Note: the PDK is modified. The flow below ran on IHP SG13G2 with a modified .lib file, in which the cells' delays, pin capacitances and power were randomly rescaled. The results are therefore not those of the original IHP SG13G2. The other PDK files (.lef, .gds, wire RC) are unchanged.

## src/rtl/rf_read_port_arbiter.sv

```systemverilog
// Round-robin arbiter sharing one register-file read port among NREQ requesters.
// Two-stage pipeline: grant + registered mux select, then capture of the mux output.
module rf_read_port_arbiter #(
  parameter int NREQ = 4,
  parameter int AW   = 5,
  parameter int DW   = 32,
  parameter int IDW  = 2
) (
  input  logic                 clk,
  input  logic                 reset_n,
  input  logic [NREQ-1:0]      req,
  input  logic [NREQ*AW-1:0]   addr,
  input  logic [NREQ-1:0]      lock,
  output logic [AW-1:0]        mux_sel,
  input  logic [DW-1:0]        mux_data,
  output logic [NREQ-1:0]      gnt,
  output logic                 rsp_valid,
  output logic [IDW-1:0]       rsp_id,
  output logic [DW-1:0]        rsp_data,
  output logic                 busy
);

  logic [NREQ-1:0] gnt_r;
  logic [AW-1:0]   mux_sel_r;
  logic [IDW-1:0]  ptr_r;
  logic            lock_cnt_r;
  logic            s1_valid_r;
  logic [IDW-1:0]  id1_r;
  logic            zero1_r;
  logic            rsp_valid_r;
  logic [IDW-1:0]  rsp_id_r;
  logic [DW-1:0]   rsp_data_r;
  logic            busy_r;

  logic [NREQ-1:0] lock_hit_s;
  logic            force_s;
  logic            any_s;
  logic            found_s;
  logic [IDW-1:0]  rr_win_s;
  logic [IDW-1:0]  lock_win_s;
  logic [IDW-1:0]  win_s;
  logic [AW-1:0]   win_addr_s;
  logic [NREQ-1:0] gnt_nxt_s;

  // Winner selection: a held lock from the previous grant overrides round-robin once
  always_comb begin
    lock_hit_s = gnt_r & req & lock;
    force_s    = (lock_cnt_r == 1'b0) && (|lock_hit_s);
    any_s      = |req;
    found_s    = 1'b0;
    rr_win_s   = {IDW{1'b0}};
    lock_win_s = {IDW{1'b0}};
    // First pass covers indices above the pointer, second pass wraps to 0..ptr.
    for (int i = 0; i < NREQ; i++) begin
      if (!found_s && req[i] && (i > int'(ptr_r))) begin
        found_s  = 1'b1;
        rr_win_s = IDW'(i);
      end else begin
        found_s  = found_s;
      end
    end
    for (int i = 0; i < NREQ; i++) begin
      if (!found_s && req[i]) begin
        found_s  = 1'b1;
        rr_win_s = IDW'(i);
      end else begin
        found_s  = found_s;
      end
    end
    for (int i = 0; i < NREQ; i++) begin
      if (lock_hit_s[i]) begin
        lock_win_s = IDW'(i);
      end else begin
        lock_win_s = lock_win_s;
      end
    end
    if (force_s) begin
      win_s = lock_win_s;
    end else begin
      win_s = rr_win_s;
    end
  end

  // Decode the winner into its address slice and one-hot grant
  always_comb begin
    win_addr_s = {AW{1'b0}};
    gnt_nxt_s  = {NREQ{1'b0}};
    for (int i = 0; i < NREQ; i++) begin
      if (any_s && (win_s == IDW'(i))) begin
        win_addr_s   = addr[i*AW +: AW];
        gnt_nxt_s[i] = 1'b1;
      end else begin
        win_addr_s = win_addr_s;
      end
    end
  end

  // Stage 1: grant, select register, pointer and lock counter
  always_ff @(posedge clk or negedge reset_n) begin
    if (!reset_n) begin
      gnt_r      <= {NREQ{1'b0}};
      mux_sel_r  <= {AW{1'b0}};
      ptr_r      <= IDW'(NREQ - 1);
      lock_cnt_r <= 1'b0;
      s1_valid_r <= 1'b0;
      id1_r      <= {IDW{1'b0}};
      zero1_r    <= 1'b0;
    end else begin
      gnt_r      <= gnt_nxt_s;
      s1_valid_r <= any_s;
      if (any_s) begin
        mux_sel_r  <= win_addr_s;
        ptr_r      <= win_s;
        lock_cnt_r <= force_s;
        id1_r      <= win_s;
        zero1_r    <= (win_addr_s == {AW{1'b0}});
      end else begin
        mux_sel_r  <= mux_sel_r;
        ptr_r      <= ptr_r;
        lock_cnt_r <= lock_cnt_r;
        id1_r      <= id1_r;
        zero1_r    <= zero1_r;
      end
    end
  end

  // Stage 2: capture the settled mux output; register 0 always reads as zero
  always_ff @(posedge clk or negedge reset_n) begin
    if (!reset_n) begin
      rsp_valid_r <= 1'b0;
      rsp_id_r    <= {IDW{1'b0}};
      rsp_data_r  <= {DW{1'b0}};
      busy_r      <= 1'b0;
    end else begin
      rsp_valid_r <= s1_valid_r;
      busy_r      <= any_s | s1_valid_r;
      if (s1_valid_r) begin
        rsp_id_r   <= id1_r;
        rsp_data_r <= zero1_r ? {DW{1'b0}} : mux_data;
      end else begin
        rsp_id_r   <= rsp_id_r;
        rsp_data_r <= rsp_data_r;
      end
    end
  end

  assign gnt       = gnt_r;
  assign mux_sel   = mux_sel_r;
  assign rsp_valid = rsp_valid_r;
  assign rsp_id    = rsp_id_r;
  assign rsp_data  = rsp_data_r;
  assign busy      = busy_r;

endmodule
```

## config.mk

```make
export PLATFORM = ihp-sg13g2
export DESIGN_NAME = rf_read_port_arbiter
export DESIGN_NICKNAME = d
export VERILOG_FILES = /design/src/rtl/rf_read_port_arbiter.sv
export SDC_FILE = /design/constraint.sdc
export NUM_CORES = 1
export LEC_CHECK = 0
export ABC_AREA = 0
export BUFFER_PORTS_ARGS = -buffer_cell sg13g2_buf_2
export CORE_ASPECT_RATIO = 1.5
export CORE_UTILIZATION = 46
export DETAILED_ROUTE_END_ITERATION = 7
export LIB_FILES = /design/modified/sg13g2_stdcell_typ_1p20V_25C.lib
export MAX_ROUTING_LAYER = Metal4
export PLACE_DENSITY = 0.82
export SLEW_MARGIN = 20
export SYNTH_ARGS = -nofsm -noshare
export SYNTH_HDL_FRONTEND = slang
export SYNTH_SLANG_ARGS = --single-unit
```

## constraint.sdc

```tcl
create_clock -name clk -period 1.6 [get_ports clk]
set_input_delay 0.24 -clock clk [delete_from_list [all_inputs] [get_ports clk]]
set_output_delay 0.24 -clock clk [all_outputs]
set_load 0.02 [all_outputs]
```

## ihp-sg13g2_excerpts/config.mk

```make
# From ihp-sg13g2/config.mk (excerpt)
# A value set with ?= is a default, which the design's own settings replace.
export DONT_USE_CELLS += \
sg13g2_lgcp_1 \
sg13g2_sighold \
sg13g2_slgcp_1 \
sg13g2_dfrbp_2
export IO_PLACER_V ?= Metal2
export IO_PLACER_H ?= Metal3
export CORE_MARGIN ?= 17.5
export PLACE_DENSITY ?= 0.65
export MIN_ROUTING_LAYER    ?= Metal2
export MAX_ROUTING_LAYER    ?= Metal5
```

## ihp-sg13g2_excerpts/tech.lef

```lef
# From ihp-sg13g2/lef/sg13g2_tech.lef (excerpt)
LAYER Metal1
  TYPE ROUTING ;
  DIRECTION HORIZONTAL ;
  PITCH 0.42 ;
  WIDTH 0.16 ;
END Metal1
LAYER Metal2
  TYPE ROUTING ;
  DIRECTION VERTICAL ;
  PITCH 0.48 ;
  WIDTH 0.20 ;
END Metal2
LAYER Metal3
  TYPE ROUTING ;
  DIRECTION HORIZONTAL ;
  PITCH 0.42 ;
  WIDTH 0.20 ;
END Metal3
LAYER Metal4
  TYPE ROUTING ;
  DIRECTION VERTICAL ;
  PITCH 0.48 ;
  WIDTH 0.20 ;
END Metal4
LAYER Metal5
  TYPE ROUTING ;
  DIRECTION HORIZONTAL ;
  PITCH 0.42 ;
  WIDTH 0.20 ;
END Metal5
# From ihp-sg13g2/lef/sg13g2_stdcell.lef (excerpt)
SITE CoreSite
  CLASS CORE ;
  SIZE 0.48 BY 3.78 ;
END CoreSite
```

## ihp-sg13g2_excerpts/setRC.tcl

```tcl
# From ihp-sg13g2/setRC.tcl (excerpt)
# kohm/um and pF/um, for estimates until the routed wires are extracted.
set_layer_rc -layer Metal2 -resistance 2.53519E-03 -capacitance 1.69121E-04
set_layer_rc -layer Metal3 -resistance 1.54329E-03 -capacitance 1.82832E-04
set_layer_rc -layer Metal4 -resistance 6.31424E-04 -capacitance 1.66454E-04
set_layer_rc -layer Metal5 -resistance 6.84051E-04 -capacitance 8.57431E-05
set_wire_rc -signal -resistance 2.07259E-03 -capacitance 1.73072E-04
set_wire_rc -clock -resistance 2.48603E-03 -capacitance 1.44812E-04
```

## ihp-sg13g2_excerpts/modified/cells.lib

```liberty
/* modified .lib (not the original values) */
/* Excerpt of the modified library that the flow read. It holds, for a selection of cell families,
   the type with the most instances after synthesis of the first run. It also covers part of the
   worst setup path after synthesis of the first run. Some of that path's arcs have their delay
   table, with only the index points near the path's slews and loads. Of an arc's conditions, only
   those that set its delay on the path are kept. Further tables are examples, with their first few
   index points only. Everything else is left out. */
/* /design/modified/sg13g2_stdcell_typ_1p20V_25C.lib (modified) */
library (sg13g2_stdcell_typ_1p20V_25C) {
  delay_model : table_lookup;
  capacitive_load_unit (1,pf);
  leakage_power_unit : "1pW";
  time_unit : "1ns";
  voltage_unit : "1V";
  input_threshold_pct_fall : 50;
  input_threshold_pct_rise : 50;
  nom_voltage : 1.2;
  output_threshold_pct_fall : 50;
  output_threshold_pct_rise : 50;
  slew_lower_threshold_pct_fall : 20;
  slew_lower_threshold_pct_rise : 20;
  slew_upper_threshold_pct_fall : 80;
  slew_upper_threshold_pct_rise : 80;
  power_lut_template (POWER_7x7ds1) {
    variable_1 : input_transition_time;
    variable_2 : total_output_net_capacitance;
  }
  lu_table_template (TIMING_DELAY_7x7ds1) {
    variable_1 : input_net_transition;
    variable_2 : total_output_net_capacitance;
  }
  power_lut_template (passive_POWER_7x1ds1) {
    variable_1 : input_transition_time;
  }
  cell (sg13g2_a21o_1) {
    area : 12.7008;
    cell_leakage_power : 158.296;
    pin (X) {
      direction : "output";
      function : "((A1*A2)+B1)";
    }
    pin (A1) {
      direction : "input";
      capacitance : 0.00361438;
    }
    pin (A2) {
      direction : "input";
      capacitance : 0.00373376;
    }
    pin (B1) {
      direction : "input";
      capacitance : 0.00350007;
    }
  }
  cell (sg13g2_a22oi_1) {
    area : 10.8486;
    pin (Y) {
      direction : "output";
      function : "!((A1*A2)+(B1*B2))";
      timing () {
        related_pin : "B2";
        timing_sense : negative_unate;
        timing_type : combinational;
        when : "(A1 * !A2)";
        cell_rise (TIMING_DELAY_7x7ds1) {
          index_1 ("0.0186, 0.0966");
          index_2 ("0.001, 0.0234");
          values ( \
            "0.042034, 0.155911", \
            "0.0659777, 0.186322" \
          );
        }
      }
    }
    pin (A1) {
      direction : "input";
      capacitance : 0.0041278;
    }
    pin (A2) {
      direction : "input";
      capacitance : 0.00411727;
    }
    pin (B1) {
      direction : "input";
      capacitance : 0.00404037;
    }
    pin (B2) {
      direction : "input";
      capacitance : 0.00401047;
    }
  }
  cell (sg13g2_and2_1) {
    area : 9.072;
    cell_leakage_power : 130.73;
    pin (X) {
      direction : "output";
      function : "(A*B)";
      timing () {
        related_pin : "B";
        timing_sense : positive_unate;
        timing_type : combinational;
        cell_fall (TIMING_DELAY_7x7ds1) {
          index_1 ("0.0186, 0.0966");
          index_2 ("0.001, 0.0234");
          values ( \
            "0.0878661, 0.16869", \
            "0.139233, 0.221674" \
          );
        }
      }
    }
    pin (A) {
      direction : "input";
      capacitance : 0.00348331;
    }
    pin (B) {
      direction : "input";
      capacitance : 0.00347448;
    }
  }
  cell (sg13g2_buf_1) {
    area : 7.2576;
    cell_leakage_power : 95.9758;
    pin (X) {
      direction : "output";
      function : "A";
    }
    pin (A) {
      direction : "input";
      capacitance : 0.00307821;
    }
  }
  cell (sg13g2_buf_4) {
    area : 14.5152;
    pin (X) {
      direction : "output";
      function : "A";
      timing () {
        related_pin : "A";
        timing_sense : positive_unate;
        timing_type : combinational;
        cell_rise (TIMING_DELAY_7x7ds1) {
          index_1 ("0.0186, 0.0966");
          index_2 ("0.001, 0.0936, 0.156");
          values ( \
            "0.0786576, 0.162584, 0.211448", \
            "0.124944, 0.210183, 0.258793" \
          );
        }
      }
    }
    pin (A) {
      direction : "input";
      capacitance : 0.00503492;
    }
  }
  cell (sg13g2_dfrbpq_1) {
    area : 48.9888;
    cell_leakage_power : 556.462;
    pin (Q) {
      direction : "output";
      function : "IQ";
      timing () {
        related_pin : "CLK";
        timing_sense : non_unate;
        timing_type : rising_edge;
        cell_rise (TIMING_DELAY_7x7ds1) {
          index_1 ("0.0186, 0.0966, 0.174");
          index_2 ("0.001, 0.0234, 0.039");
          values ( \
            "0.143807, 0.203832, 0.243682", \
            "0.178372, 0.238926, 0.278883", \
            "0.201988, 0.26243, 0.302377" \
          );
        }
      }
    }
    pin (CLK) {
      direction : "input";
      capacitance : 0.00360058;
      internal_power () {
        rise_power (passive_POWER_7x1ds1) {
          index_1 ("0.0186, 0.0966");
          values ( \
            "0.00751182, 0.00724914" \
          );
        }
      }
    }
    pin (D) {
      direction : "input";
      capacitance : 0.00184551;
    }
    pin (RESET_B) {
      direction : "input";
      capacitance : 0.00661266;
    }
    ff (IQ,IQN) {
      clear : "RESET_B'";
      clocked_on : "CLK";
      next_state : "D";
    }
  }
  cell (sg13g2_inv_1) {
    area : 5.4432;
    cell_leakage_power : 40.322;
    pin (Y) {
      direction : "output";
      function : "!(A)";
      timing () {
        related_pin : "A";
        timing_sense : negative_unate;
        timing_type : combinational;
        cell_rise (TIMING_DELAY_7x7ds1) {
          index_1 ("0.0186, 0.0966");
          index_2 ("0.001, 0.0234, 0.039");
          values ( \
            "0.0215929, 0.0891417, 0.134544", \
            "0.0418251, 0.133748, 0.180959" \
          );
        }
      }
    }
    pin (A) {
      direction : "input";
      capacitance : 0.00298215;
    }
  }
  cell (sg13g2_mux2_1) {
    area : 18.144;
    cell_leakage_power : 130.56;
    pin (X) {
      direction : "output";
      function : "(!S*A0)+(S*A1)";
      timing () {
        related_pin : "S";
        timing_sense : negative_unate;
        timing_type : combinational;
        when : "(A0 * !A1)";
        cell_fall (TIMING_DELAY_7x7ds1) {
          index_1 ("0.0186, 0.0966");
          index_2 ("0.001, 0.0234");
          values ( \
            "0.174645, 0.257902", \
            "0.21671, 0.299876" \
          );
        }
      }
      internal_power () {
        related_pin : "S";
        rise_power (POWER_7x7ds1) {
          index_1 ("0.0186, 0.0966");
          index_2 ("0.001, 0.0234");
          values ( \
            "0.00526453, 0.00548527", \
            "0.00521155, 0.0054211" \
          );
        }
      }
    }
    pin (A0) {
      direction : "input";
      capacitance : 0.00311422;
    }
    pin (A1) {
      direction : "input";
      capacitance : 0.00323076;
    }
    pin (S) {
      direction : "input";
      capacitance : 0.00565635;
    }
  }
  cell (sg13g2_nand2_1) {
    area : 7.2576;
    cell_leakage_power : 66.6214;
    pin (Y) {
      direction : "output";
      function : "!(A*B)";
    }
    pin (A) {
      direction : "input";
      capacitance : 0.00386715;
    }
    pin (B) {
      direction : "input";
      capacitance : 0.00399068;
    }
  }
  cell (sg13g2_nand4_1) {
    area : 10.8864;
    pin (Y) {
      direction : "output";
      function : "!(A*B*C*D)";
      timing () {
        related_pin : "D";
        timing_sense : negative_unate;
        timing_type : combinational;
        cell_fall (TIMING_DELAY_7x7ds1) {
          index_1 ("0.0186, 0.0966");
          index_2 ("0.001, 0.0234");
          values ( \
            "0.0887632, 0.279152", \
            "0.11641, 0.310284" \
          );
        }
      }
    }
    pin (A) {
      direction : "input";
      capacitance : 0.00384718;
    }
    pin (B) {
      direction : "input";
      capacitance : 0.00403386;
    }
    pin (C) {
      direction : "input";
      capacitance : 0.00405895;
    }
    pin (D) {
      direction : "input";
      capacitance : 0.00401912;
    }
  }
  cell (sg13g2_nor2b_1) {
    area : 9.072;
    cell_leakage_power : 89.878;
    pin (Y) {
      direction : "output";
      function : "!(A+!B_N)";
      internal_power () {
        related_pin : "B_N";
        rise_power (POWER_7x7ds1) {
          index_1 ("0.0186, 0.0966");
          index_2 ("0.001, 0.0234");
          values ( \
            "0.00323072, 0.00335457", \
            "0.00315695, 0.00331547" \
          );
        }
      }
    }
    pin (A) {
      direction : "input";
      capacitance : 0.00301118;
    }
    pin (B_N) {
      direction : "input";
      capacitance : 0.00233391;
    }
  }
  cell (sg13g2_nor3_2) {
    area : 16.3296;
    pin (Y) {
      direction : "output";
      function : "!(A+B+C)";
      timing () {
        related_pin : "B";
        timing_sense : negative_unate;
        timing_type : combinational;
        cell_rise (TIMING_DELAY_7x7ds1) {
          index_1 ("0.0186, 0.0966");
          index_2 ("0.001, 0.0468");
          values ( \
            "0.0595217, 0.247843", \
            "0.0821041, 0.274609" \
          );
        }
      }
    }
    pin (A) {
      direction : "input";
      capacitance : 0.00593248;
    }
    pin (B) {
      direction : "input";
      capacitance : 0.00592435;
    }
    pin (C) {
      direction : "input";
      capacitance : 0.00573901;
    }
  }
  cell (sg13g2_o21ai_1) {
    area : 9.072;
    cell_leakage_power : 81.0496;
    pin (Y) {
      direction : "output";
      function : "!((A1+A2)*B1)";
      timing () {
        related_pin : "A2";
        timing_sense : negative_unate;
        timing_type : combinational;
        cell_rise (TIMING_DELAY_7x7ds1) {
          index_1 ("0.0186, 0.0966, 0.174");
          index_2 ("0.001, 0.0234");
          values ( \
            "0.0818773, 0.30291", \
            "0.123056, 0.352789", \
            "0.151959, 0.401513" \
          );
        }
      }
    }
    pin (A1) {
      direction : "input";
      capacitance : 0.00337155;
    }
    pin (A2) {
      direction : "input";
      capacitance : 0.0033406;
    }
    pin (B1) {
      direction : "input";
      capacitance : 0.00320963;
    }
  }
  cell (sg13g2_or2_1) {
    area : 9.072;
    pin (X) {
      direction : "output";
      function : "(A+B)";
      timing () {
        related_pin : "B";
        timing_sense : positive_unate;
        timing_type : combinational;
        cell_rise (TIMING_DELAY_7x7ds1) {
          index_1 ("0.174, 0.3294");
          index_2 ("0.001, 0.0234, 0.039");
          values ( \
            "0.147676, 0.239692, 0.299027", \
            "0.188268, 0.285038, 0.34408" \
          );
        }
      }
    }
    pin (A) {
      direction : "input";
      capacitance : 0.00328344;
    }
    pin (B) {
      direction : "input";
      capacitance : 0.00305517;
    }
  }
  cell (sg13g2_or3_1) {
    area : 12.7008;
    cell_leakage_power : 117.046;
    pin (X) {
      direction : "output";
      function : "(A+B+C)";
    }
    pin (A) {
      direction : "input";
      capacitance : 0.00345033;
    }
    pin (B) {
      direction : "input";
      capacitance : 0.00336175;
    }
    pin (C) {
      direction : "input";
      capacitance : 0.0031961;
    }
  }
}
```

Results with the modified .lib:
======== The excerpt's cells in the synthesized netlist of the first run ========
cells by type
  cell                           count  area of all instances (sq um)
  dfrbpq_1                       52     2547.4
  mux2_1                         45     816.5
  nor2b_1                        36     326.6
  inv_1                          20     108.9
  o21ai_1                        15     136.1
  buf_1                          10     72.6
  nand2_1                        8      58.1
  a21o_1                         7      88.9
  and2_1                         7      63.5
  a22oi_1                        6      65.1
  buf_4                          2      29.0
  nand4_1                        2      21.8
  nor3_2                         1      16.3
  or3_1                          1      12.7
  or2_1                          1      9.1
  types not in the excerpt (16)  55     560.6
  total                          268    4933.1

======== Worst setup path after synthesis of the first run, arc by arc ========
OpenSTA, ideal clock, no wires.
start of the path
  kind .................................... in2reg
  arrival at the input port ............... 0.2400 ns
arcs
  cell     arc      edges         input slew (ns)  fanout  load capacitance (pF)  cell delay (ns)  arrival at the output (ns)
  and2_2   B -> X   fall -> fall  0.0000           2       0.0092                 0.1095           0.3495
  nor3_2   B -> Y   fall -> rise  0.0436           7       0.0253                 0.1674           0.5169
  or2_1    B -> X   rise -> rise  0.1769           1       0.0052                 0.1659           0.6828
  buf_4    A -> X   rise -> rise  0.0513           8       0.0388                 0.1325           0.8153
  mux2_1   S -> X   rise -> fall  0.0621           1       0.0034                 0.2070           1.0223
  and2_1   B -> X   fall -> fall  0.0464           1       0.0039                 0.1168           1.1391
  a22oi_1  B2 -> Y  fall -> rise  0.0357           2       0.0075                 0.0806           1.2198
  nand4_1  D -> Y   rise -> fall  0.0885           1       0.0032                 0.1321           1.3519
  o21ai_1  A2 -> Y  fall -> rise  0.0895           1       0.0018                 0.1278           1.4798
end of the path
  arrival time ............................ 1.4798 ns
  data required time ...................... 1.4720 ns
  setup slack ............................. -0.0078 ns

Results with the modified .lib:
==> reports/metrics.yaml, run 1 <==
synthesis:
  compound_gate_portion_of_the_synthesized_area: 0.08565
  netlist-cell-type-count: 31
  ys_dominant_reg_cell: "sg13g2_dfrbpq_1"
  synth_comb_area_leader: "simple AND/OR/NAND/NOR gates"
  postSynthRegisterBits: 52
  synth-simple-area-share: 0.1806
  ys_seq_area_frac: 0.5164
  syn_area_mm2: 0.004933
  yosys.area_share.xor_xnor: 0
  post_synth.cell_area_avg_um2: 18.41
  syn_inst: 268
  net_count_synth: 330
  synth.area.mux_share: 0.1696
  yosys_warnings: 1
timing:
  hold-worst-slack_ns: 0.2137
  finalSetupViolCount: 1
  worst_clock_skew_ns: 0.004104
  timing_max_transition_violations_final: 0
  final_hold_viol_count: 0
  timing.final.crit_period_ns: 1.605
  max_freq_mhz: 622.9
  final.period_utilization: 1.003
  slew_headroom: 0.8811
  final.setup.worst_slack_ns: -0.005341
  number_of_max_fanout_violations_in_the_final_report: 0
  fin_tns_setup_ns: -0.005341
  actual_slew_at_the_worst_max_slew_pin_ns: 0.2982
  grt_setup_unrepaired: "yes"
finish:
  final_cells: 437
  synthToLayoutAreaGrowth_pct: 31.19
  layout-drive-gt1-share: 0.3364
  mostFrequentLayoutCells: "122 x sg13g2_buf_2, 50 x sg13g2_dfrbpq_1, 50 x sg13g2_buf_1"
  final_common_cell: "sg13g2_buf_2"
  post-route-util: 0.6177
  layout.nets: 497
  antenna_cells_inserted: 0
placement:
  placed_cells_incl_taps: 421
  place.detailed.hpwl_um: 9157
  detailedPlace.worstSlack_ns: -0.1879
  io_buffers: 106
  finalWeightedCongestion: 0.6867
critical_path:
  critical_path.endpoint_type: "flip-flop"
  data_required_time_of_the_worst_path_ns: 1.76
  reg2reg_setup_slack_ns: -0.005
  timing.rr.end: "zero1_r$_DFFE_PN0P_"
  cp-startpoint: "ptr_r[1]$_DFFE_PN1P_"
  critical_path_class: "flip-flop to flip-flop"
  reg2regPathDepth: 9
  worst_reg2reg_startpoint: "ptr_r[1]$_DFFE_PN1P_"
  worstPathArrival_ns: 1.76
  startpoint_type: "flip-flop"
  critPathCapture: "zero1_r$_DFFE_PN0P_"
  worst-path-max-fanout: 4
power_and_ir_drop:
  p_sw_mw: 1.498
  cellPowerDensity_mw_per_mm2: 611.5
  pwr-share-clk: 0.137
  p_int_mw: 2.459
  power.leakage_nw: 194.4
  combinationalPowerShare: 0.418
  switching_share_of_power: 0.3785
  power.sequential.fraction: 0.445
  irDropWorstVdd_mv: 7.490
route:
  drt_wl_total_um: 10970
  initialDrtViolationCount: 111
  route.metal3.wl_um: 4642
  dr_total_vias: 2431
  routedLengthmetal2_um: 6158
  detailedRoute.firstPassIterationCount: 4
  number_of_drc_violations_after_detailed_routing: 0
  wl_per_cell_um: 25.10
  metal4RoutedLength_um: 169
  postRouteAntennaNets: 0
  route.detailed.vias_per_inst: 5.563
global_route:
  grt-ovfl-total: 0
  first_global_vias: 2580
  pin_count_of_the_biggest_net_entering_global_routing: 9
  overall_global_routing_resource_usage: 0.1095
  initial_antenna_violation_count: 0
  first_pass_grt_wire_length_um: 17090
floorplanning:
  design.core.area_mm2: 0.01048
  die_w_um: 119.6
  fp.dieArea_mm2: 0.01935
  io_pins: 107
  chipHeight_um: 161.8
  floorplan.tapcells: 0
  initial_core_utilization: 0.4708
  row_count: 33
clock_network:
  cts_inserted_buffers: 9
  cts_htree_levels: 3
  number_of_sinks_driven_by_the_clock_tree: 52
  tritoncts_clock_tree: "built"
  cts.hold.buffers_added: 0
  cts.path.max_buffers: 2
  clk_transition_reported_paths_ns: 0.06
  worst_skew_pair.late_latency_ns: 0.28
  cts-root-buf: "sg13g2_buf_4"
hold_path:
  hold_path_class: "input port to async pin"
run_status:
  status: "finished with violations"
  violations: "setup timing"
flow_run:
  max-cap-violations: 0
## power by group through the flow
stage | Clock (mW) | Combinational (mW) | Sequential (mW)
after floorplan | 0 | 0.742 | 1.94
after global placement | 0 | 1.57 | 1.77
after detailed placement | 0 | 1.62 | 1.78
after CTS | 0.553 | 1.64 | 1.77
after global routing | 0.598 | 1.82 | 1.81
final | 0.542 | 1.65 | 1.76
## state kept, by name, indices dropped and copies added (netlist names)
register,count
busy,1
rsp_id,2
rsp_valid,1
ptr_r,2
rsp_data,32
zero1_r,1
id1_r,2
s1_valid_r,1
gnt,4
lock_cnt_r,1
mux_sel,5
## cells in the mapped netlist (6+ instances only)
cell	count	share of area
sg13g2_a22oi_1	6	0.013
sg13g2_nand3_1	7	0.013
sg13g2_and2_1	7	0.013
sg13g2_dfrbpq_1	52	0.52
sg13g2_a21o_1	7	0.018
sg13g2_buf_1	10	0.015
sg13g2_nor3_1	13	0.024
sg13g2_mux2_1	45	0.17
sg13g2_o21ai_1	15	0.028
sg13g2_inv_1	20	0.022
sg13g2_nor2_1	7	0.010
sg13g2_nor2b_1	36	0.066
sg13g2_nand2_1	8	0.012
## kinds of logic after synthesis
logic type | count (synthesis)
AOI/OAI and AO/OA | 39
DFF | 52
and+or+nand+nor | 96
buffers and inverters | 35
muxes | 46
## how the worst min path moves through the flow
stage	cells past startpoint	slack, ns	end	start
after floorplan	0	0.18	rsp_valid$_DFF_PN0_	s1_valid_r$_DFF_PN0_
after global placement	1	0.27	mux_sel[4]$_DFFE_PN0P_	mux_sel[4]$_DFFE_PN0P_
after detailed placement	1	0.29	mux_sel[4]$_DFFE_PN0P_	mux_sel[4]$_DFFE_PN0P_
after CTS	1	0.21	rsp_data[9]$_DFFE_PN0P_	reset_n
after global routing	1	0.19	rsp_data[9]$_DFFE_PN0P_	reset_n
final	1	0.21	rsp_id[0]$_DFFE_PN0P_	reset_n
## final cells by class
class / instances / area [um2]
Sequential cell: 52 / 2551
Inverter: 21 / 116.1
Clock buffer: 13 / 166.9
Timing Repair Buffer: 170 / 1481
Multi-Input combinational cell: 181 / 2157
Fill cell: 548 / 4006
## per-stage QoR
stage,power [mW],cell area (um2)
4_1_cts,3.957,6447
5_1_grt,4.222,6472
3_5_place_dp,3.396,6247
3_3_place_gp,3.343,6247
2_1_floorplan,2.685,4933
6_report,3.957,6472
## repair_timing
item                                    CTS  global route
endpoints found under the setup margin    1             6
pin swaps                                 2             7
resized for setup                         4             8
setup buffers                             3             0
## critical path, stage by stage (launching register included)
cell	delay (ns)
sg13g2_dfrbpq_2	0.19
sg13g2_nand3_1	0.09
sg13g2_o21ai_1	0.11
sg13g2_buf_2	0.17
sg13g2_nor2_2	0.06
sg13g2_a22oi_1	0.20
sg13g2_mux2_1	0.28
sg13g2_mux2_1	0.18
sg13g2_nand2b_1	0.10
sg13g2_o21ai_1	0.12
## per-layer routing
layer,vias up,GRT usage,share of wire
Metal5,-,-,0
Metal4,0,0,0.015
Metal3,37,0.1167,0.42
Metal2,1094,0.2098,0.56
Metal1,1300,-,-
Power figures use the tool's default switching activity.
==> inputs of run 2 (changes only) <==
==> constraint.sdc (replaced) <==
create_clock -name clk -period 1.6 [get_ports clk]
set_input_delay 0.16 -clock clk [delete_from_list [all_inputs] [get_ports clk]]
set_output_delay 0.16 -clock clk [all_outputs]
set_load 0.02 [all_outputs]
Results with the modified .lib:
==> reports/metrics.yaml, run 2 (synthesis gave the netlist of run 1 again) <==
route:
  route.metal3.wl_um: 4648  # was 4642 um
  route.detailed.vias_per_inst: 5.670  # was 5.563
  number_of_drc_violations_after_detailed_routing: 0  # unchanged
  initialDrtViolationCount: 156  # was 111
  drt_wl_total_um: 11160  # was 10970 um
  metal4RoutedLength_um: 314  # was 169 um
  dr_total_vias: 2472  # was 2431
  detailedRoute.firstPassIterationCount: 4  # unchanged
  wl_per_cell_um: 25.59  # was 25.10 um
  routedLengthmetal2_um: 6194  # was 6158 um
  postRouteAntennaNets: 0  # unchanged
critical_path:
  critical_path.endpoint_type: "flip-flop"  # unchanged
  critical_path_class: "flip-flop to flip-flop"  # unchanged
  data_required_time_of_the_worst_path_ns: 1.75  # was 1.76 ns
  worst_path_buf_inv: 1  # unchanged
  critical-path-top-delay-family: "compound AO/OA/AOI/OAI gates"  # was multiplexers
  max_stage_delay_ns: 0.28  # about the same
  startpoint_type: "flip-flop"  # unchanged
  reg2regPathDepth: 9  # unchanged
  worstPathArrival_ns: 1.84  # was 1.76 ns
  worst_reg2reg_startpoint: "ptr_r[0]$_DFFE_PN1P_"  # was ptr_r[1]$_DFFE_PN1P_
  reg2reg_setup_slack_ns: -0.09  # was -0.005 ns
  critical-path-top-cell-by-count: "sg13g2_a22oi_1"
  crit_path_cell_trace: "and2_2 -> nor3_2 -> buf_2 -> nor2_2 -> a22oi_1 -> mux2_1 -> a22oi_1 -> nand4_1 -> o21ai_1"  # was nand3_1 -> o21ai_1 -> buf_2 -> nor2_2 -> a22oi_1 -> mux2_1 -> mux2_1 -> nand2b_1 -> o21ai_1
  worst-path-max-fanout: 4  # unchanged
  critPathSlowestCell: "sg13g2_mux2_1"  # unchanged
  timing.rr.end: "zero1_r$_DFFE_PN0P_"  # unchanged
clock_network:
  number_of_sinks_driven_by_the_clock_tree: 52  # unchanged
  cts-root-buf: "sg13g2_buf_4"  # unchanged
  cts_htree_levels: 3  # unchanged
  cts_inserted_buffers: 9  # unchanged
  worst_skew_pair.late_latency_ns: 0.29  # was 0.28 ns
  cts.hold.buffers_added: 0  # unchanged
  clk_transition_reported_paths_ns: 0.06  # about the same
  tritoncts_clock_tree: "built"  # unchanged
  cts.path.max_buffers: 2  # unchanged
floorplanning:
  design.core.area_mm2: 0.01048  # unchanged
  chipHeight_um: 161.8  # unchanged
  fp.dieArea_mm2: 0.01935  # unchanged
  io_pins: 107  # unchanged
  die_w_um: 119.6  # unchanged
  row_count: 33  # unchanged
  initial_core_utilization: 0.4708  # unchanged
  floorplan.tapcells: 0  # unchanged
global_route:
  first_global_vias: 2532  # was 2580
  pin_count_of_the_biggest_net_entering_global_routing: 9  # unchanged
  grt-ovfl-total: 0  # unchanged
  initial_antenna_violation_count: 0  # unchanged
  first_pass_grt_wire_length_um: 17370  # was 17090 um
  overall_global_routing_resource_usage: 0.1123  # was 0.1095
finish:
  antenna_cells_inserted: 0  # unchanged
  final_common_cell: "sg13g2_buf_2"  # unchanged
  post-route-util: 0.6163  # was 0.6177
  synthToLayoutAreaGrowth_pct: 30.89  # was 31.19%
  flip_flop_count_of_the_largest_register_all_copies_and_words_added: 32  # unchanged
  mostFrequentLayoutCells: "117 x sg13g2_buf_2, 54 x sg13g2_buf_1, 49 x sg13g2_dfrbpq_1"  # was 122 x sg13g2_buf_2, 50 x sg13g2_dfrbpq_1, 50 x sg13g2_buf_1
  fillCellCount: 532  # was 548
  layout.nets: 496  # was 497
  layout-drive-gt1-share: 0.3257  # was 0.3364
timing:
  number_of_max_fanout_violations_in_the_final_report: 0  # unchanged
  actual_slew_at_the_worst_max_slew_pin_ns: 0.3234  # was 0.2982 ns
  finalSetupViolCount: 2  # was 1
  final_hold_viol_count: 0  # unchanged
  final.period_utilization: 1.057  # was 1.003
  max_freq_mhz: 591.0  # was 622.9 MHz
  grt_setup_unrepaired: "yes"  # unchanged
  hold-worst-slack_ns: 0.1217  # was 0.2137 ns
  timing_max_transition_violations_final: 0  # unchanged
  slew_headroom: 0.8710  # was 0.8811
  worst_clock_skew_ns: 0.003316  # was 0.004104 ns
  timing.final.crit_period_ns: 1.692  # was 1.605 ns
  final.setup.worst_slack_ns: -0.09197  # was -0.005341 ns
power_and_ir_drop:
  irDropWorstVdd_mv: 3.509  # was 7.490 mV
  total_power_mw: 3.995  # was 3.957 mW
  power.leakage_nw: 196.6  # was 194.4 nW
  cellPowerDensity_mw_per_mm2: 618.6  # was 611.5 mW/mm2
run_status:
  status: "finished with violations"  # unchanged
  violations: "setup timing"  # unchanged
placement:
  place.detailed.hpwl_um: 9134  # was 9157 um
  finalWeightedCongestion: 0.6639  # was 0.6867
  io_buffers: 106  # unchanged
  detailedPlace.worstSlack_ns: -0.2104  # was -0.1879 ns
flow_run:
  max-cap-violations: 0  # unchanged
hold_path:
  hold_path_class: "input port to async pin"  # unchanged
==> run 2: timing repair <==
action / CTS / global route
setup buffers: 7 / 4
gates resized for setup: 6 / 3
pin swaps: 6 / 10
endpoints found under the hold margin: 0 / 0
setup endpoints to repair: 3 / 5
==> run 2: through the flow <==
stage               std cells  cell area [um2]  setup TNS (ns)
global route              436             6457         -0.6591
floorplan                 268             4933               0
finish                    436             6457         -0.1052
detailed placement        413             6200         -0.3005
global placement          413             6200         -0.1099
CTS                       433             6430        -0.07278
==> run 2: worst register-to-register path, stage by stage, from the launching register on <==
cell and delay [ns]:
sg13g2_dfrbpq_2 0.19, sg13g2_and2_2 0.13, sg13g2_nor3_2 0.11, sg13g2_buf_2 0.13, sg13g2_nor2_2 0.06, sg13g2_a22oi_1 0.20, sg13g2_mux2_1 0.28, sg13g2_a22oi_1 0.10
sg13g2_nand4_1 0.18, sg13g2_o21ai_1 0.18
==> run 2: per-layer routing <==
metal	vias up	track usage	part of all wire
Metal5	-	-	0
Metal1	1299	-	-
Metal4	0	0.001692	0.028
Metal3	53	0.1134	0.42
Metal2	1120	0.2214	0.56
==> run 2: worst max path at each step <==
stage,startpoint,slack [ns],to,cells after the start
after floorplan,ptr_r[0]$_DFFE_PN1P_,0.04,zero1_r$_DFFE_PN0P_,9
after global placement,req[1],-0.11,zero1_r$_DFFE_PN0P_,9
after detailed placement,req[1],-0.21,zero1_r$_DFFE_PN0P_,9
after CTS,ptr_r[0]$_DFFE_PN1P_,-0.07,zero1_r$_DFFE_PN0P_,9
after global routing,ptr_r[0]$_DFFE_PN1P_,-0.24,zero1_r$_DFFE_PN0P_,11
final,ptr_r[0]$_DFFE_PN1P_,-0.09,zero1_r$_DFFE_PN0P_,9
==> run 2: power by group <==
group	switching (mW)	internal (mW)
Combinational	1.01	0.667
Sequential	0.193	1.58
Clock	0.318	0.227
Total	1.52	2.48
==> run 2: final cells by class <==
class	instances	area, um2	share of cell area
clock buffer	13	166.9	0.02585
timing repair buffer	169	1464	0.2267
sequential	52	2553	0.3953
inverter	21	116.1	0.01798
multi-input combinational	181	2157	0.3341
==> inputs of run 3 (changes only) <==
--- a/config.mk
+++ b/config.mk
@@ -11,9 +11,7 @@
 export CORE_UTILIZATION = 46
 export DETAILED_ROUTE_END_ITERATION = 7
 export LIB_FILES = /design/modified/sg13g2_stdcell_typ_1p20V_25C.lib
-export MAX_ROUTING_LAYER = Metal4
 export PLACE_DENSITY = 0.82
-export SLEW_MARGIN = 20
 export SYNTH_ARGS = -nofsm -noshare
 export SYNTH_HDL_FRONTEND = slang
 export SYNTH_SLANG_ARGS = --single-unit
Results with the modified .lib:
==> reports/metrics.yaml, run 3 (synthesis gave the netlist of run 1 again) <==
critical_path:
  data_required_time_of_the_worst_path_ns: 1.75  # about the same
  worstPathArrival_ns: 1.84  # about the same
  critical_path.endpoint_type: "flip-flop"  # unchanged
  worst-path-max-fanout: 3  # was 4
  crit_path_cell_trace: "and2_2 -> nor3_2 -> buf_2 -> buf_1 -> buf_2 -> o21ai_1 -> nand3b_1 -> nand4_1 -> mux2_2 -> nand4_1 -> o21ai_1"  # was and2_2 -> nor3_2 -> buf_2 -> nor2_2 -> a22oi_1 -> mux2_1 -> a22oi_1 -> nand4_1 -> o21ai_1
  max_stage_delay_ns: 0.19  # was 0.28 ns
  startpoint_type: "flip-flop"  # unchanged
  reg2reg_setup_slack_ns: -0.09  # about the same
  critical_path_class: "flip-flop to flip-flop"  # unchanged
  timing.rr.end: "zero1_r$_DFFE_PN0P_"  # unchanged
  cp-startpoint: "ptr_r[0]$_DFFE_PN1P_"  # unchanged
  reg2regPathDepth: 11  # was 9
  worst_reg2reg_startpoint: "ptr_r[0]$_DFFE_PN1P_"  # unchanged
  critPathSlowestCell: "sg13g2_dfrbpq_2"  # was sg13g2_mux2_1
finish:
  synthToLayoutAreaGrowth_pct: 31.04  # was 30.89%
  antenna_cells_inserted: 0  # unchanged
  final_common_cell: "sg13g2_buf_2"  # unchanged
  regArea_mm2: 0.002553  # unchanged
  mostFrequentLayoutCells: "117 x sg13g2_buf_2, 55 x sg13g2_buf_1, 49 x sg13g2_dfrbpq_1"  # was 117 x sg13g2_buf_2, 54 x sg13g2_buf_1, 49 x sg13g2_dfrbpq_1
  post-route-util: 0.6170  # was 0.6163
  fillCellCount: 533  # was 532
  area_occupied_by_multi_input_gates_mm2: 0.002157  # unchanged
  layout-drive-gt1-share: 0.3249  # was 0.3257
  finish.instance_area_mm2: 0.006465  # was 0.006457 mm2
  layout.nets: 497  # was 496
  flip_flop_count_of_the_largest_register_all_copies_and_words_added: 32  # unchanged
route:
  drt_wl_total_um: 11200  # was 11160 um
  detailedRoute.firstPassIterationCount: 4  # unchanged
  initialDrtViolationCount: 137  # was 156
  route.detailed.vias_per_inst: 5.675  # was 5.670
  postRouteAntennaNets: 0  # unchanged
  dr_total_vias: 2480  # was 2472
  number_of_drc_violations_after_detailed_routing: 0  # unchanged
  wl_per_cell_um: 25.64  # was 25.59 um
floorplanning:
  design.core.area_mm2: 0.01048  # unchanged
  floorplan.tapcells: 0  # unchanged
  io_pins: 107  # unchanged
  die_w_um: 119.6  # unchanged
  fp.dieArea_mm2: 0.01935  # unchanged
  row_count: 33  # unchanged
  chipHeight_um: 161.8  # unchanged
  initial_core_utilization: 0.4708  # unchanged
clock_network:
  cts.path.max_buffers: 2  # unchanged
  clk_transition_reported_paths_ns: 0.06  # about the same
  number_of_sinks_driven_by_the_clock_tree: 52  # unchanged
  cts_inserted_buffers: 9  # unchanged
  tritoncts_clock_tree: "built"  # unchanged
  cts_htree_levels: 3  # unchanged
  worst_skew_pair.late_latency_ns: 0.29  # about the same
  cts.hold.buffers_added: 0  # unchanged
  cts-root-buf: "sg13g2_buf_4"  # unchanged
timing:
  grt_setup_unrepaired: "yes"  # unchanged
  number_of_max_fanout_violations_in_the_final_report: 0  # unchanged
  final.setup.worst_slack_ns: -0.08772  # was -0.09197 ns
  timing.final.crit_period_ns: 1.688  # was 1.692 ns
  timing_max_transition_violations_final: 0  # unchanged
  final.period_utilization: 1.055  # was 1.057
  final_hold_viol_count: 0  # unchanged
  slew_headroom: 0.8753  # was 0.8710
  actual_slew_at_the_worst_max_slew_pin_ns: 0.3127  # was 0.3234 ns
  fin_tns_setup_ns: -0.09924  # was -0.1052 ns
  finalSetupViolCount: 2  # unchanged
  worst_clock_skew_ns: 0.006067  # was 0.003316 ns
  max_freq_mhz: 592.5  # was 591.0 MHz
global_route:
  initial_antenna_violation_count: 0  # unchanged
  grt-ovfl-total: 0  # unchanged
  pin_count_of_the_biggest_net_entering_global_routing: 9  # unchanged
  overall_global_routing_resource_usage: 0.08099  # was 0.1123
  first_global_vias: 2516  # was 2532
  first_pass_grt_wire_length_um: 17370  # unchanged
power_and_ir_drop:
  power.leakage_nw: 196.2  # was 196.6 nW
  power.sequential.fraction: 0.443  # was 0.445
  total_power_mw: 4.008  # was 3.995 mW
  irDropWorstVdd_mv: 3.526  # was 3.509 mV
  combinationalPowerShare: 0.420  # was 0.419
  cellPowerDensity_mw_per_mm2: 620.1  # was 618.6 mW/mm2
  switching_share_of_power: 0.3810  # was 0.3798
  pwr-share-clk: 0.137  # was 0.136
  p_int_mw: 2.481  # was 2.477 mW
  p_sw_mw: 1.527  # was 1.517 mW
hold_path:
  hold_path_class: "input port to async pin"  # unchanged
placement:
  placed_area_mm2: 0.006200  # unchanged
  place.detailed.hpwl_um: 9134  # unchanged
  finalWeightedCongestion: 0.5296  # was 0.6639
  io_buffers: 106  # unchanged
flow_run:
  max-cap-violations: 0  # unchanged
run_status:
  violations: "setup timing"  # unchanged
  status: "finished with violations"  # unchanged
==> run 3: power groups by stage <==
stage	logic (mW)	clock network, mW	registers [mW]
CTS	1.65	0.563	1.78
floorplan	0.742	0	1.94
global placement	1.56	0	1.78
detailed placement	1.60	0	1.79
finish	1.68	0.548	1.78
global route	1.84	0.608	1.82
==> run 3: critical path: cells and delay by family (launching register included) <==
family                 cells  cell delay [ns]
buffers and inverters      3             0.28
AND/OR/NAND/NOR            5             0.59
flip-flops                 1             0.19
AO/OA/AOI/OAI              2             0.33
multiplexers               1             0.17
==> run 3: layout make-up <==
class	count	area share
Sequential cell	52	0.3949
Multi-Input combinational cell	181	0.3337
Timing Repair Buffer	170	0.2276
Clock buffer	13	0.02582
Inverter	21	0.01796
==> run 3: repair_timing <==
action,in CTS,in global routing
endpoints found under the setup margin,3,5
pin swaps,6,10
gates cloned,0,0
setup buffers,7,5
resized for setup,6,3
==> run 3: stage by stage <==
stage	setup slack [ns]	hold WS (ns)	cells
4_1_cts	-0.07278	0.1248	433
6_report	-0.08772	0.1255	437
3_5_place_dp	-0.2104	0.2864	413
2_1_floorplan	0.04177	0.1790	268
3_3_place_gp	-0.1099	0.2756	413
5_1_grt	-0.2455	0.1306	437
==> run 3: routing by layer <==
metal | part of all wire | global-route usage | vias to the layer above | wire length (um)
Metal4 | 0.032 | 0.001692 | 0 | 354
Metal3 | 0.42 | 0.1151 | 61 | 4668
Metal2 | 0.55 | 0.2192 | 1116 | 6180
Metal5 | 0 | 0 | - | 0
Metal1 | - | - | 1303 | -
==> run 3: how the worst max path moves through the flow <==
stage	to	slack [ns]	cells past startpoint
6_report	zero1_r$_DFFE_PN0P_	-0.09	11
5_1_grt	zero1_r$_DFFE_PN0P_	-0.25	11
4_1_cts	zero1_r$_DFFE_PN0P_	-0.07	9
3_5_place_dp	zero1_r$_DFFE_PN0P_	-0.21	9
3_3_place_gp	zero1_r$_DFFE_PN0P_	-0.11	9
2_1_floorplan	zero1_r$_DFFE_PN0P_	0.04	9
